`src/rtl/flpt10_pkg.sv`:
```
// Shared definitions for the 10-bit float datapath (1 sign, 5 exp, 4 mantissa, bias 15)
// and the multiplier sequencer state encodings.
package flpt10_pkg;
  localparam int FLT_W    = 10;
  localparam int EXP_W    = 5;
  localparam int MAN_W    = 4;
  localparam int EXP_BIAS = 15;

  localparam logic [FLT_W-1:0] FLT_ZERO = 10'h000;
  localparam logic [FLT_W-1:0] FLT_QNAN = 10'h3F8;

  localparam logic [3:0] ST_IDLE  = 4'd0;
  localparam logic [3:0] ST_SHIFT = 4'd1;
  localparam logic [3:0] ST_ISSUE = 4'd2;
  localparam logic [3:0] ST_WAIT  = 4'd3;
  localparam logic [3:0] ST_EMIT  = 4'd4;
  localparam logic [3:0] ST_DONE  = 4'd5;

  typedef enum logic [3:0] {
    S_IDLE  = ST_IDLE,
    S_SHIFT = ST_SHIFT,
    S_ISSUE = ST_ISSUE,
    S_WAIT  = ST_WAIT,
    S_EMIT  = ST_EMIT,
    S_DONE  = ST_DONE
  } seq_state_e;
endpackage

```
`src/rtl/fir_delay_line.sv`:
```
// NTAPS-deep sample delay line: one shift per enable, newest at index 0, indexed read.
module fir_delay_line
  import flpt10_pkg::*;
#(
  parameter int NTAPS = 8
) (
  input  logic                     clk,
  input  logic                     rst,
  input  logic                     shift_en,
  input  logic [FLT_W-1:0]         din,
  input  logic [$clog2(NTAPS)-1:0] rd_idx,
  output logic [FLT_W-1:0]         rd_data
);
  logic [FLT_W-1:0] dl_q [NTAPS];
  logic [FLT_W-1:0] dl_d [NTAPS];

  always_comb begin
    dl_d = dl_q;
    if (shift_en) begin
      dl_d[0] = din;
      for (int k = 1; k < NTAPS; k++) dl_d[k] = dl_q[k-1];
    end
  end

  always_ff @(posedge clk) begin
    if (rst) begin
      for (int k = 0; k < NTAPS; k++) dl_q[k] <= FLT_ZERO;
    end else begin
      dl_q <= dl_d;
    end
  end

  assign rd_data = dl_q[rd_idx];
endmodule

```
`src/rtl/fir_mult_sequencer.sv`:
```
// Shifts in one sample per start, then walks all taps through the external float
// multiplier one request at a time, streaming each product with its tap index.
module fir_mult_sequencer
  import flpt10_pkg::*;
#(
  parameter int NTAPS   = 8,
  parameter int TIMEOUT = 63
) (
  input  logic                     clk,
  input  logic                     rst,
  input  logic                     start,
  input  logic [FLT_W-1:0]         sample_in,
  input  logic                     coef_we,
  input  logic [$clog2(NTAPS)-1:0] coef_addr,
  input  logic [FLT_W-1:0]         coef_data,
  output logic                     mult_en,
  output logic [FLT_W-1:0]         mult_a,
  output logic [FLT_W-1:0]         mult_b,
  input  logic [FLT_W-1:0]         mult_z,
  input  logic                     mult_avl,
  output logic                     prod_valid,
  output logic [FLT_W-1:0]         prod_data,
  output logic [$clog2(NTAPS)-1:0] prod_idx,
  output logic                     busy,
  output logic                     done,
  output logic                     timeout_err
);
  localparam int IW = $clog2(NTAPS);

  seq_state_e       state_q, state_d;
  logic [IW-1:0]    idx_q, idx_d;
  logic [7:0]       cnt_q, cnt_d;
  logic             avl_q;
  logic [FLT_W-1:0] sample_q, sample_d;
  logic [FLT_W-1:0] coef_q [NTAPS];
  logic [FLT_W-1:0] coef_d [NTAPS];
  logic             mult_en_q, mult_en_d;
  logic [FLT_W-1:0] mult_a_q, mult_a_d, mult_b_q, mult_b_d;
  logic             prod_valid_q, prod_valid_d;
  logic [FLT_W-1:0] prod_data_q, prod_data_d;
  logic [IW-1:0]    prod_idx_q, prod_idx_d;
  logic             busy_q, busy_d, done_q, done_d, terr_q, terr_d;
  logic             shift_en, avl_rise;
  logic [FLT_W-1:0] dl_rd;

  fir_delay_line #(.NTAPS(NTAPS)) u_dl (
    .clk     (clk),
    .rst     (rst),
    .shift_en(shift_en),
    .din     (sample_q),
    .rd_idx  (idx_q),
    .rd_data (dl_rd)
  );

  // The avl level may linger from a previous product; only a fresh rising edge is a result.
  assign avl_rise = mult_avl & ~avl_q;

  always_comb begin
    state_d      = state_q;
    idx_d        = idx_q;
    cnt_d        = cnt_q;
    sample_d     = sample_q;
    coef_d       = coef_q;
    mult_a_d     = mult_a_q;
    mult_b_d     = mult_b_q;
    prod_data_d  = prod_data_q;
    prod_idx_d   = prod_idx_q;
    prod_valid_d = 1'b0;
    terr_d       = terr_q;
    shift_en     = 1'b0;
    case (state_q)
      S_IDLE: begin
        if (coef_we) coef_d[coef_addr] = coef_data;
        if (start) begin
          sample_d = sample_in;
          terr_d   = 1'b0;
          state_d  = S_SHIFT;
        end
      end
      S_SHIFT: begin
        shift_en = 1'b1;
        idx_d    = '0;
        state_d  = S_ISSUE;
      end
      S_ISSUE: begin
        mult_a_d = dl_rd;
        mult_b_d = coef_q[idx_q];
        cnt_d    = '0;
        state_d  = S_WAIT;
      end
      S_WAIT: begin
        if (avl_rise) begin
          prod_data_d  = mult_z;
          prod_idx_d   = idx_q;
          prod_valid_d = 1'b1;
          state_d      = S_EMIT;
        end else if (cnt_q == 8'(TIMEOUT)) begin
          terr_d  = 1'b1;
          state_d = S_DONE;
        end else begin
          cnt_d = cnt_q + 8'd1;
        end
      end
      S_EMIT: begin
        if (idx_q == IW'(NTAPS - 1)) begin
          state_d = S_DONE;
        end else begin
          idx_d   = idx_q + IW'(1);
          state_d = S_ISSUE;
        end
      end
      S_DONE:  state_d = S_IDLE;
      default: state_d = S_IDLE;
    endcase
    mult_en_d = (state_d == S_WAIT);
    busy_d    = (state_d != S_IDLE);
    done_d    = (state_d == S_DONE);
  end

  always_ff @(posedge clk) begin
    if (rst) begin
      state_q      <= S_IDLE;
      idx_q        <= '0;
      cnt_q        <= '0;
      avl_q        <= 1'b0;
      sample_q     <= FLT_ZERO;
      for (int k = 0; k < NTAPS; k++) coef_q[k] <= FLT_ZERO;
      mult_en_q    <= 1'b0;
      mult_a_q     <= FLT_ZERO;
      mult_b_q     <= FLT_ZERO;
      prod_valid_q <= 1'b0;
      prod_data_q  <= FLT_ZERO;
      prod_idx_q   <= '0;
      busy_q       <= 1'b0;
      done_q       <= 1'b0;
      terr_q       <= 1'b0;
    end else begin
      state_q      <= state_d;
      idx_q        <= idx_d;
      cnt_q        <= cnt_d;
      avl_q        <= mult_avl;
      sample_q     <= sample_d;
      coef_q       <= coef_d;
      mult_en_q    <= mult_en_d;
      mult_a_q     <= mult_a_d;
      mult_b_q     <= mult_b_d;
      prod_valid_q <= prod_valid_d;
      prod_data_q  <= prod_data_d;
      prod_idx_q   <= prod_idx_d;
      busy_q       <= busy_d;
      done_q       <= done_d;
      terr_q       <= terr_d;
    end
  end

  assign mult_en     = mult_en_q;
  assign mult_a      = mult_a_q;
  assign mult_b      = mult_b_q;
  assign prod_valid  = prod_valid_q;
  assign prod_data   = prod_data_q;
  assign prod_idx    = prod_idx_q;
  assign busy        = busy_q;
  assign done        = done_q;
  assign timeout_err = terr_q;
endmodule

```
`config.mk`:
```
export PLATFORM = asap7
export DESIGN_NAME = fir_mult_sequencer
export DESIGN_NICKNAME = d
export VERILOG_FILES = /design/src/rtl/flpt10_pkg.sv /design/src/rtl/fir_delay_line.sv /design/src/rtl/fir_mult_sequencer.sv
export SDC_FILE = /design/constraint.sdc
export NUM_CORES = 1
export LEC_CHECK = 0
export BUFFER_PORTS_ARGS = -buffer_cell BUFx2_ASAP7_75t_R
export CELL_PAD_IN_SITES_DETAIL_PLACEMENT = 0
export CELL_PAD_IN_SITES_GLOBAL_PLACEMENT = 1
export CORE_MARGIN = 2
export CORE_UTILIZATION = 52
export CORNER = TC
export DETAILED_ROUTE_END_ITERATION = 10
export PLACE_DENSITY = 0.84
export SYNTH_ARGS = -nofsm -noshare
export SYNTH_HDL_FRONTEND = slang
export SYNTH_SLANG_ARGS = --single-unit
```
`constraint.sdc`:
```
# times in ps, capacitances in fF
create_clock -name clk -period 470 [get_ports clk]
set_input_delay 94 -clock clk [delete_from_list [all_inputs] [get_ports clk]]
set_output_delay 94 -clock clk [all_outputs]
set_load 2 [all_outputs]
```
==> impl_metrics.toml, run 1 <==
[yosys]
synth.top_cells.by_count = "284 x OA211x2, 274 x NAND2x1, 223 x DFFHQNx1"
syn-cell-area_sq_um = 150.0
syn_area_per_cell_sq_um = 0.1265
synth_nets = 1224
syn-instance-count = 1186
yosysTopAreaCell = "DFFHQNx1"
synth.area.top_cells = "DFFHQNx1 43%, OA211x2 22%, NAND2x1 16%, BUFx2 4.8%, INVx1 4.8%"
async_flop_share_pct = 0
ys.flop_type = "DFFHQNx1"
yosysSeqAreaShare_pct = 43.36
ys.warnings.count = 1
synth-seq-cells = 223
synthMostInstantiatedCell = "OA211x2"
synth_cell_types = 27
post-synth-top-area-fraction_pct = 43.36

[timing]
skew_ps = 8.495
setup_tns_ps = 0
fin_ws_ps = 110.7
drv_slew = 0
final_hold_viol_count = 0
whs_ps = 18.53
slew_headroom_pct = 36.58
max_clock_freq_ghz = 2.783
final.min_clock_period_ps = 359.3
setup_violations = 0
min_period_over_period_pct = 76.45
rsz0062_at_grt = "false"
worst_pin_slew_ps = 202.9

[clock_tree]
hold_buffers = 0
ctsResizeCount = 0
clockRootBuffer = "BUFx4"
cts_buffers = 27
h-tree-depth = 1
clock_path_buffers = 3
clk_pin_slew_ps = 15
cts_tree = "done"
postCtsSetupRepairBufs = 0
clock_sinks = 223
insertion_delay_ps = 99

[place]
place_congestion = 0.5428
placed_area_sq_um = 153.8
pre_cts_ws_ps = 110.3
dp_hpwl_um = 1780
port_buffers = 75

[detailed_routing]
viasPerCell = 7.502
wirelength_um = 2912
drtPass1Iterations = 4
first_iter_violations = 340
routedWlPerCell_um = 2.160
ant_nets = 0
route.detailed.drc = 0
num_vias = 10110

[cells_and_area]
fin_util_pct = 56.65
final_area_sq_um = 160.3
drive_gt1_share_pct = 35.95
area_delta_synth_final_pct = 6.873
nNetsFinal = 1243
antennaDiodeCount = 0

[hold_path]
min_from = "mult_avl"
hp-class = "in -> reg"

[power]
leakage_nw = 152.3
irDropWorstVdd_v = 0.002263
p_per_area_nw_per_um2 = 8009

[global_route]
grt_max_degree = 82
grt_pass1_vias = 8867
gr-total-overflow = 0
grt_use_total_pct = 7.792
grt_pass1_wl_um = 4561

[floorplanning]
initial_core_util_pct = 53.01
core_area_sq_um = 282.9
io_pins = 76
rows = 62
die-area_sq_um = 440.3
die_x_um = 20.98
die_y_um = 20.98

[worst_setup_path]
worstReg2RegStart = "state_q[0]"
startpoint_type = "flip-flop"
endpoint_kind = "flip-flop"
crit_start = "state_q[0]"
crit_type = "reg -> reg"
critPathArrivalTime_ps = 449
cp.required_ps = 559
crit_fanout = 63

[run_status]
outcome = "complete, no violations"

[run]
drv_cap = 0
## layout by cell type, fill, tap and decap left out, types with 4 or more instances in the layout
cell,Yosys,layout
AOI21x1,8,8
AND3x1,6,6
OA211x2,284,284
OR3x1,61,61
BUFx10,0,5
AO21x1,29,29
BUFx2,99,86
DFFHQNx1,223,222
NAND2x1,274,274
BUFx8,0,24
BUFx6f,1,4
BUFx3,2,9
BUFx4f,0,8
INVx1,164,163
NOR2x1,8,8
## report_power, final
part | total, mW | internal [mW] | switching, mW
Combinational | 0.185 | 0.0911 | 0.0939
Sequential | 0.656 | 0.627 | 0.0290
Clock | 0.443 | 0.246 | 0.197
## flip-flops by register name, indices dropped and copies added (netlist names)
signal and count:
coef_q 80, prod_data 10, mult_en 1, idx_q 3, state_q 3, mult_b 10
sample_q 10, timeout_err 1, prod_valid 1, u_dl.dl_q 80, prod_idx 3, busy 1
mult_a 10, cnt_q 8, done 1, avl_q 1
## layer usage
metal | wire length [um] | track usage [%] | up-vias
M7 | 0 | 0 | -
M6 | 0 | 0 | 0
M5 | 56 | 1.353 | 0
M4 | 263 | 1.913 | 50
M3 | 1267 | 13.99 | 486
M2 | 1324 | 20.86 | 5525
M1 | - | - | 4052
## worst max-delay path, cell delays in order, from the launching register on
cell	delay (ps)
DFFHQNx1	71
INVx1	26
AND3x1	89
BUFx10	63
NAND2x1	25
OA211x2	43
## metrics by stage
step,power (mW),instances
after floorplan,0.8281,1186
after global placement,0.8572,1300
after detailed placement,0.8586,1300
after CTS,1.290,1348
after global routing,1.321,1348
final,1.284,1348
## area by class of cell
type	count	area, sq um
fillers	1487	122.6
multi-input cells	697	70.25
flip-flops and latches	223	65.06
repair buffers	92	7.655
inverters	164	7.203
clock buffers	47	6.444
well taps	124	3.616
clock inverters	1	0.07290
## path summary, 6_finish.rpt
| check | slack (ps) | depth (start not counted) | endpoint |
|---|---|---|---|
| worst max-delay path | 111 | 5 | u_dl.dl_q[76] |
| worst min register to register | 67 | 2 | timeout_err |
| worst max register to register | 111 | 5 | u_dl.dl_q[76] |
| worst min-delay path | 19 | 2 | avl_q |
## cells by family (layout without fill, tap and decap cells)
logic type                count (synthesis)  in the layout  synth area share, %
and+or+nand+nor                         366            366                21.61
DFF                                     223            223                43.36
xor gates and xnor gates                  2              2               0.2139
buffers and inverters                   266            304                9.808
AOI/OAI and AO/OA                       329            329                25.01
Note: power is estimated with default switching activity, not from simulation.
==> inputs of run 2 (changes only) <==
--- a/config.mk
+++ b/config.mk
@@ -9,10 +9,10 @@
 export CELL_PAD_IN_SITES_DETAIL_PLACEMENT = 0
 export CELL_PAD_IN_SITES_GLOBAL_PLACEMENT = 1
 export CORE_MARGIN = 2
-export CORE_UTILIZATION = 52
+export CORE_UTILIZATION = 48
 export CORNER = TC
 export DETAILED_ROUTE_END_ITERATION = 10
-export PLACE_DENSITY = 0.84
+export PLACE_DENSITY = 0.78
 export SYNTH_ARGS = -nofsm -noshare
 export SYNTH_HDL_FRONTEND = slang
 export SYNTH_SLANG_ARGS = --single-unit
==> constraint.sdc (replaced) <==
# times in ps, capacitances in fF
create_clock -name clk -period 365 [get_ports clk]
set_input_delay 73 -clock clk [delete_from_list [all_inputs] [get_ports clk]]
set_output_delay 73 -clock clk [all_outputs]
set_load 2 [all_outputs]
==> impl_metrics.toml, run 2 (same netlist as run 1, synthesis figures left out) <==
[timing]
max_clock_freq_ghz = 3.033
setup_violations = 0
worst_pin_slew_ps = 162.1
final_hold_viol_count = 0
fin_ws_ps = 35.26
skew_ps = 7.805
min_period_over_period_pct = 90.34
final.min_clock_period_ps = 329.7
slew_headroom_pct = 49.34
setup_tns_ps = 0
rsz0062_at_grt = "false"
drv_slew = 0

[run_status]
outcome = "complete, no violations"

[cells_and_area]
nNetsFinal = 1280
drive_gt1_share_pct = 37.93
layout_commonest_cell = "OA211x2"
final_cell_mix = "284 x OA211x2, 274 x NAND2x1, 222 x DFFHQNx1"
antennaDiodeCount = 0
area_delta_synth_final_pct = 9.294
top_regs = "coef_q: 80 flops, u_dl.dl_q: 80 flops"
fill_cells = 1627
fin_util_pct = 53.89
final_area_sq_um = 163.9

[worst_setup_path]
critPathArrivalTime_ps = 417
crit_type = "reg -> reg"
crit_fanout = 28
cp.required_ps = 453
startpoint_type = "flip-flop"
endpoint_kind = "flip-flop"

[global_route]
grt_pass1_vias = 8795
grt_pass1_wl_um = 4603
gr-total-overflow = 0
grt_use_total_pct = 7.232
grt_max_degree = 79

[floorplanning]
die_x_um = 21.68
io_pins = 76
die_y_um = 21.68
core_area_sq_um = 304.2
die-area_sq_um = 469.8
initial_core_util_pct = 49.30
rows = 64

[hold_path]
hp-class = "in -> reg"

[clock_tree]
cts_buffers = 27
clk_pin_slew_ps = 16
hold_buffers = 1
clockRootBuffer = "BUFx4"
cts_tree = "done"
postCtsSetupRepairBufs = 0
clock_path_buffers = 3
h-tree-depth = 1
insertion_delay_ps = 100
clock_sinks = 223
ctsResizeCount = 0

[power]
irDropWorstVdd_v = 0.002808
finalPower_mw = 1.712
p_per_area_nw_per_um2 = 10440
leakage_nw = 157.2

[detailed_routing]
wirelength_um = 2932
ant_nets = 0
route.detailed.drc = 0
drtPass1Iterations = 4
viasPerCell = 7.459
routedWlPerCell_um = 2.108
num_vias = 10380
first_iter_violations = 334

[place]
pre_cts_ws_ps = 32.63
place_congestion = 0.5412
placed_area_sq_um = 155.1
port_buffers = 75
dp_hpwl_um = 1807

[run]
drv_cap = 0
## run 2: cell type report
class | instances | area [sq um] | area share, %
Clock inverter | 1 | 0.07290 | 0.04447
Tap cell | 128 | 3.732 | 2.277
Inverter | 164 | 7.203 | 4.394
Sequential cell | 223 | 65.06 | 39.69
Multi-Input combinational cell | 697 | 70.25 | 42.85
Timing Repair Buffer | 129 | 10.41 | 6.351
Clock buffer | 49 | 7.203 | 4.394
## run 2: worst paths after layout
check / from / slack (ps) / end / depth (start not counted)
hold reg to reg: cnt_q[7] / 67 / cnt_q[7] / 2
setup / recovery: state_q[2] / 35 / done / 5
hold / removal: mult_avl / 13 / avl_q / 3
setup reg to reg: state_q[2] / 35 / done / 5
## run 2: layer usage
metal | share of wire (%) | GRT usage, % | vias to the layer above | routed length, um
M5 | 1.9 | 1.248 | 0 | 56
M6 | 0 | 0 | 0 | 0
M3 | 43 | 12.50 | 492 | 1250
M1 | - | - | 4128 | -
M4 | 8.6 | 1.695 | 57 | 252
M2 | 47 | 19.91 | 5699 | 1372
M7 | 0 | 0 | - | 0
## run 2: critical path: stages (launching register included)
cell,delay (ps)
DFFHQNx1,86
INVx1,34
OR3x1,45
OR2x2,63
OA211x2,72
NOR3x1,15
## run 2: power breakdown
group | leakage, nW | internal [mW] | switching [mW]
Sequential | 49.6 | 0.807 | 0.0363
Clock | 9.58 | 0.364 | 0.260
Combinational | 98.0 | 0.121 | 0.123
## run 2: metrics by stage
stage / instances / hold slack (ps)
after floorplan: 1186 / 64.50
after global placement: 1320 / 66.81
after detailed placement: 1320 / 66.57
after CTS: 1371 / 0.4833
after global routing: 1391 / 8.082
final: 1391 / 12.96
==> inputs of run 3 (changes only) <==
--- a/config.mk
+++ b/config.mk
@@ -12,6 +12,7 @@
 export CORE_UTILIZATION = 48
 export CORNER = TC
 export DETAILED_ROUTE_END_ITERATION = 10
+export MAX_ROUTING_LAYER = M5
 export PLACE_DENSITY = 0.78
 export SYNTH_ARGS = -nofsm -noshare
 export SYNTH_HDL_FRONTEND = slang
==> impl_metrics.toml, run 3 (same netlist as run 1, synthesis figures left out) <==
[timing]
setup_violations = 0
setup_tns_ps = 0
skew_ps = 6.559
max_clock_freq_ghz = 3.025
rsz0062_at_grt = "false"
drv_slew = 0
min_period_over_period_pct = 90.56
final.min_clock_period_ps = 330.6
final_hold_viol_count = 0
worst_pin_slew_ps = 154.8
slew_headroom_pct = 51.63

[cells_and_area]
drive_gt1_share_pct = 37.43
layout_commonest_cell = "OA211x2"
multiInputGateArea_sq_um = 70.25
area_delta_synth_final_pct = 8.818
layout.cells.non_filler = 1381
seq_area_sq_um = 65.06
nNetsFinal = 1274
final_cell_mix = "284 x OA211x2, 274 x NAND2x1, 222 x DFFHQNx1"
fin_util_pct = 53.65
final_area_sq_um = 163.2
top_regs = "coef_q: 80 flops, u_dl.dl_q: 80 flops"
antennaDiodeCount = 0
fill_cells = 1633

[power]
p_int_mw = 1.270
leakage_nw = 156.0
irDropWorstVdd_v = 0.002366
seqPwrFrac_pct = 50.0
p_per_area_nw_per_um2 = 10340
p_clk_share_pct = 35.7
comb_power_share_pct = 14.4
finalPower_mw = 1.688
swShare_pct = 24.79
p_sw_mw = 0.4184

[detailed_routing]
num_vias = 10200
m3WireLength_um = 1227
detail_route.wirelength.m2_um = 1357
wirelength_um = 2922
route.detailed.drc = 0
m4_length_um = 271
top_layer_used = "M5"
ant_nets = 0
first_iter_violations = 299
drtPass1Iterations = 6
routedWlPerCell_um = 2.116
viasPerCell = 7.385

[worst_setup_path]
r2r_setup_slack_ps = 34
r2r_cells = 5
crit_type = "reg -> reg"
r2r-end = "done"
critPathArrivalTime_ps = 417
crit_start = "state_q[2]"
cp.required_ps = 451
crit_fanout = 28
worstReg2RegStart = "state_q[2]"
startpoint_type = "flip-flop"
endpoint_kind = "flip-flop"
crit_end = "done"

[clock_tree]
clock_path_buffers = 3
cts_tree = "done"
cts_buffers = 28
clock_sinks = 223
clk_pin_slew_ps = 15
insertion_delay_ps = 98
ctsResizeCount = 0
h-tree-depth = 1
clockRootBuffer = "BUFx4"

[floorplanning]
initial_core_util_pct = 49.30
rows = 64
die_x_um = 21.68
die_y_um = 21.68
core_area_sq_um = 304.2
io_pins = 76
die-area_sq_um = 469.8

[run]
drv_cap = 0

[run_status]
outcome = "complete, no violations"

[place]
port_buffers = 75
placed_area_sq_um = 155.0
place_congestion = 0.5709
dp_hpwl_um = 1793
dpl.cell_count = 1319

[global_route]
gr-total-overflow = 0
grt_use_total_pct = 9.372
grt_pass1_vias = 8789
grt_max_degree = 89
grt_pass1_wl_um = 4579

[hold_path]
hp-class = "in -> reg"
## run 3: power groups by stage
stage          logic [mW]  clock network (mW)  registers, mW
2_1_floorplan       0.203                   0          0.864
5_1_grt             0.258               0.637          0.845
4_1_cts             0.240               0.611          0.844
6_report            0.243               0.602          0.844
3_3_place_gp        0.238                   0          0.867
3_5_place_dp        0.239                   0          0.867
## run 3: layer usage
metal | track usage (%) | vias to the layer above
M7 | - | -
M6 | - | 0
M4 | 2.149 | 59
M1 | - | 4112
M2 | 19.38 | 5576
M3 | 12.42 | 451
M5 | 1.373 | 0
## run 3: worst min path at each step
stage,from,end,slack (ps),cells after the start
6_report,sample_in[7],sample_q[7],7,2
3_5_place_dp,cnt_q[7],cnt_q[7],68,2
3_3_place_gp,cnt_q[7],cnt_q[7],67,2
4_1_cts,sample_in[5],sample_q[5],1,2
5_1_grt,sample_in[6],sample_q[6],0.05,2
2_1_floorplan,timeout_err,timeout_err,65,2
## run 3: timing repair
action                                 4_1_cts  5_1_grt
hold buffers                                 1       14
endpoints found under the hold margin        1       14
setup buffers                                0        0
## run 3: worst max-delay path, stage by stage (launching register included)
cell	delay, ps
DFFHQNx1	85
INVx1	34
OR3x1	45
OR2x2	66
OA211x2	71
NOR3x1	15
## run 3: area by class of cell
class                   instances  area share, %
clock inverters                 1         0.2144
multi-input cells             697          43.04
well taps                     128          2.287
repair buffers                122          6.021
clock buffers                  46          4.163
flip-flops and latches        223          39.86
inverters                     164          4.413
## run 3: through the flow
stage	hold WS [ps]	setup slack [ps]
2_1_floorplan	64.50	79.22
3_3_place_gp	66.82	33.19
3_5_place_dp	67.88	33.39
4_1_cts	1.082	34.76
5_1_grt	0.04539	22.98
6_report	6.762	34.44
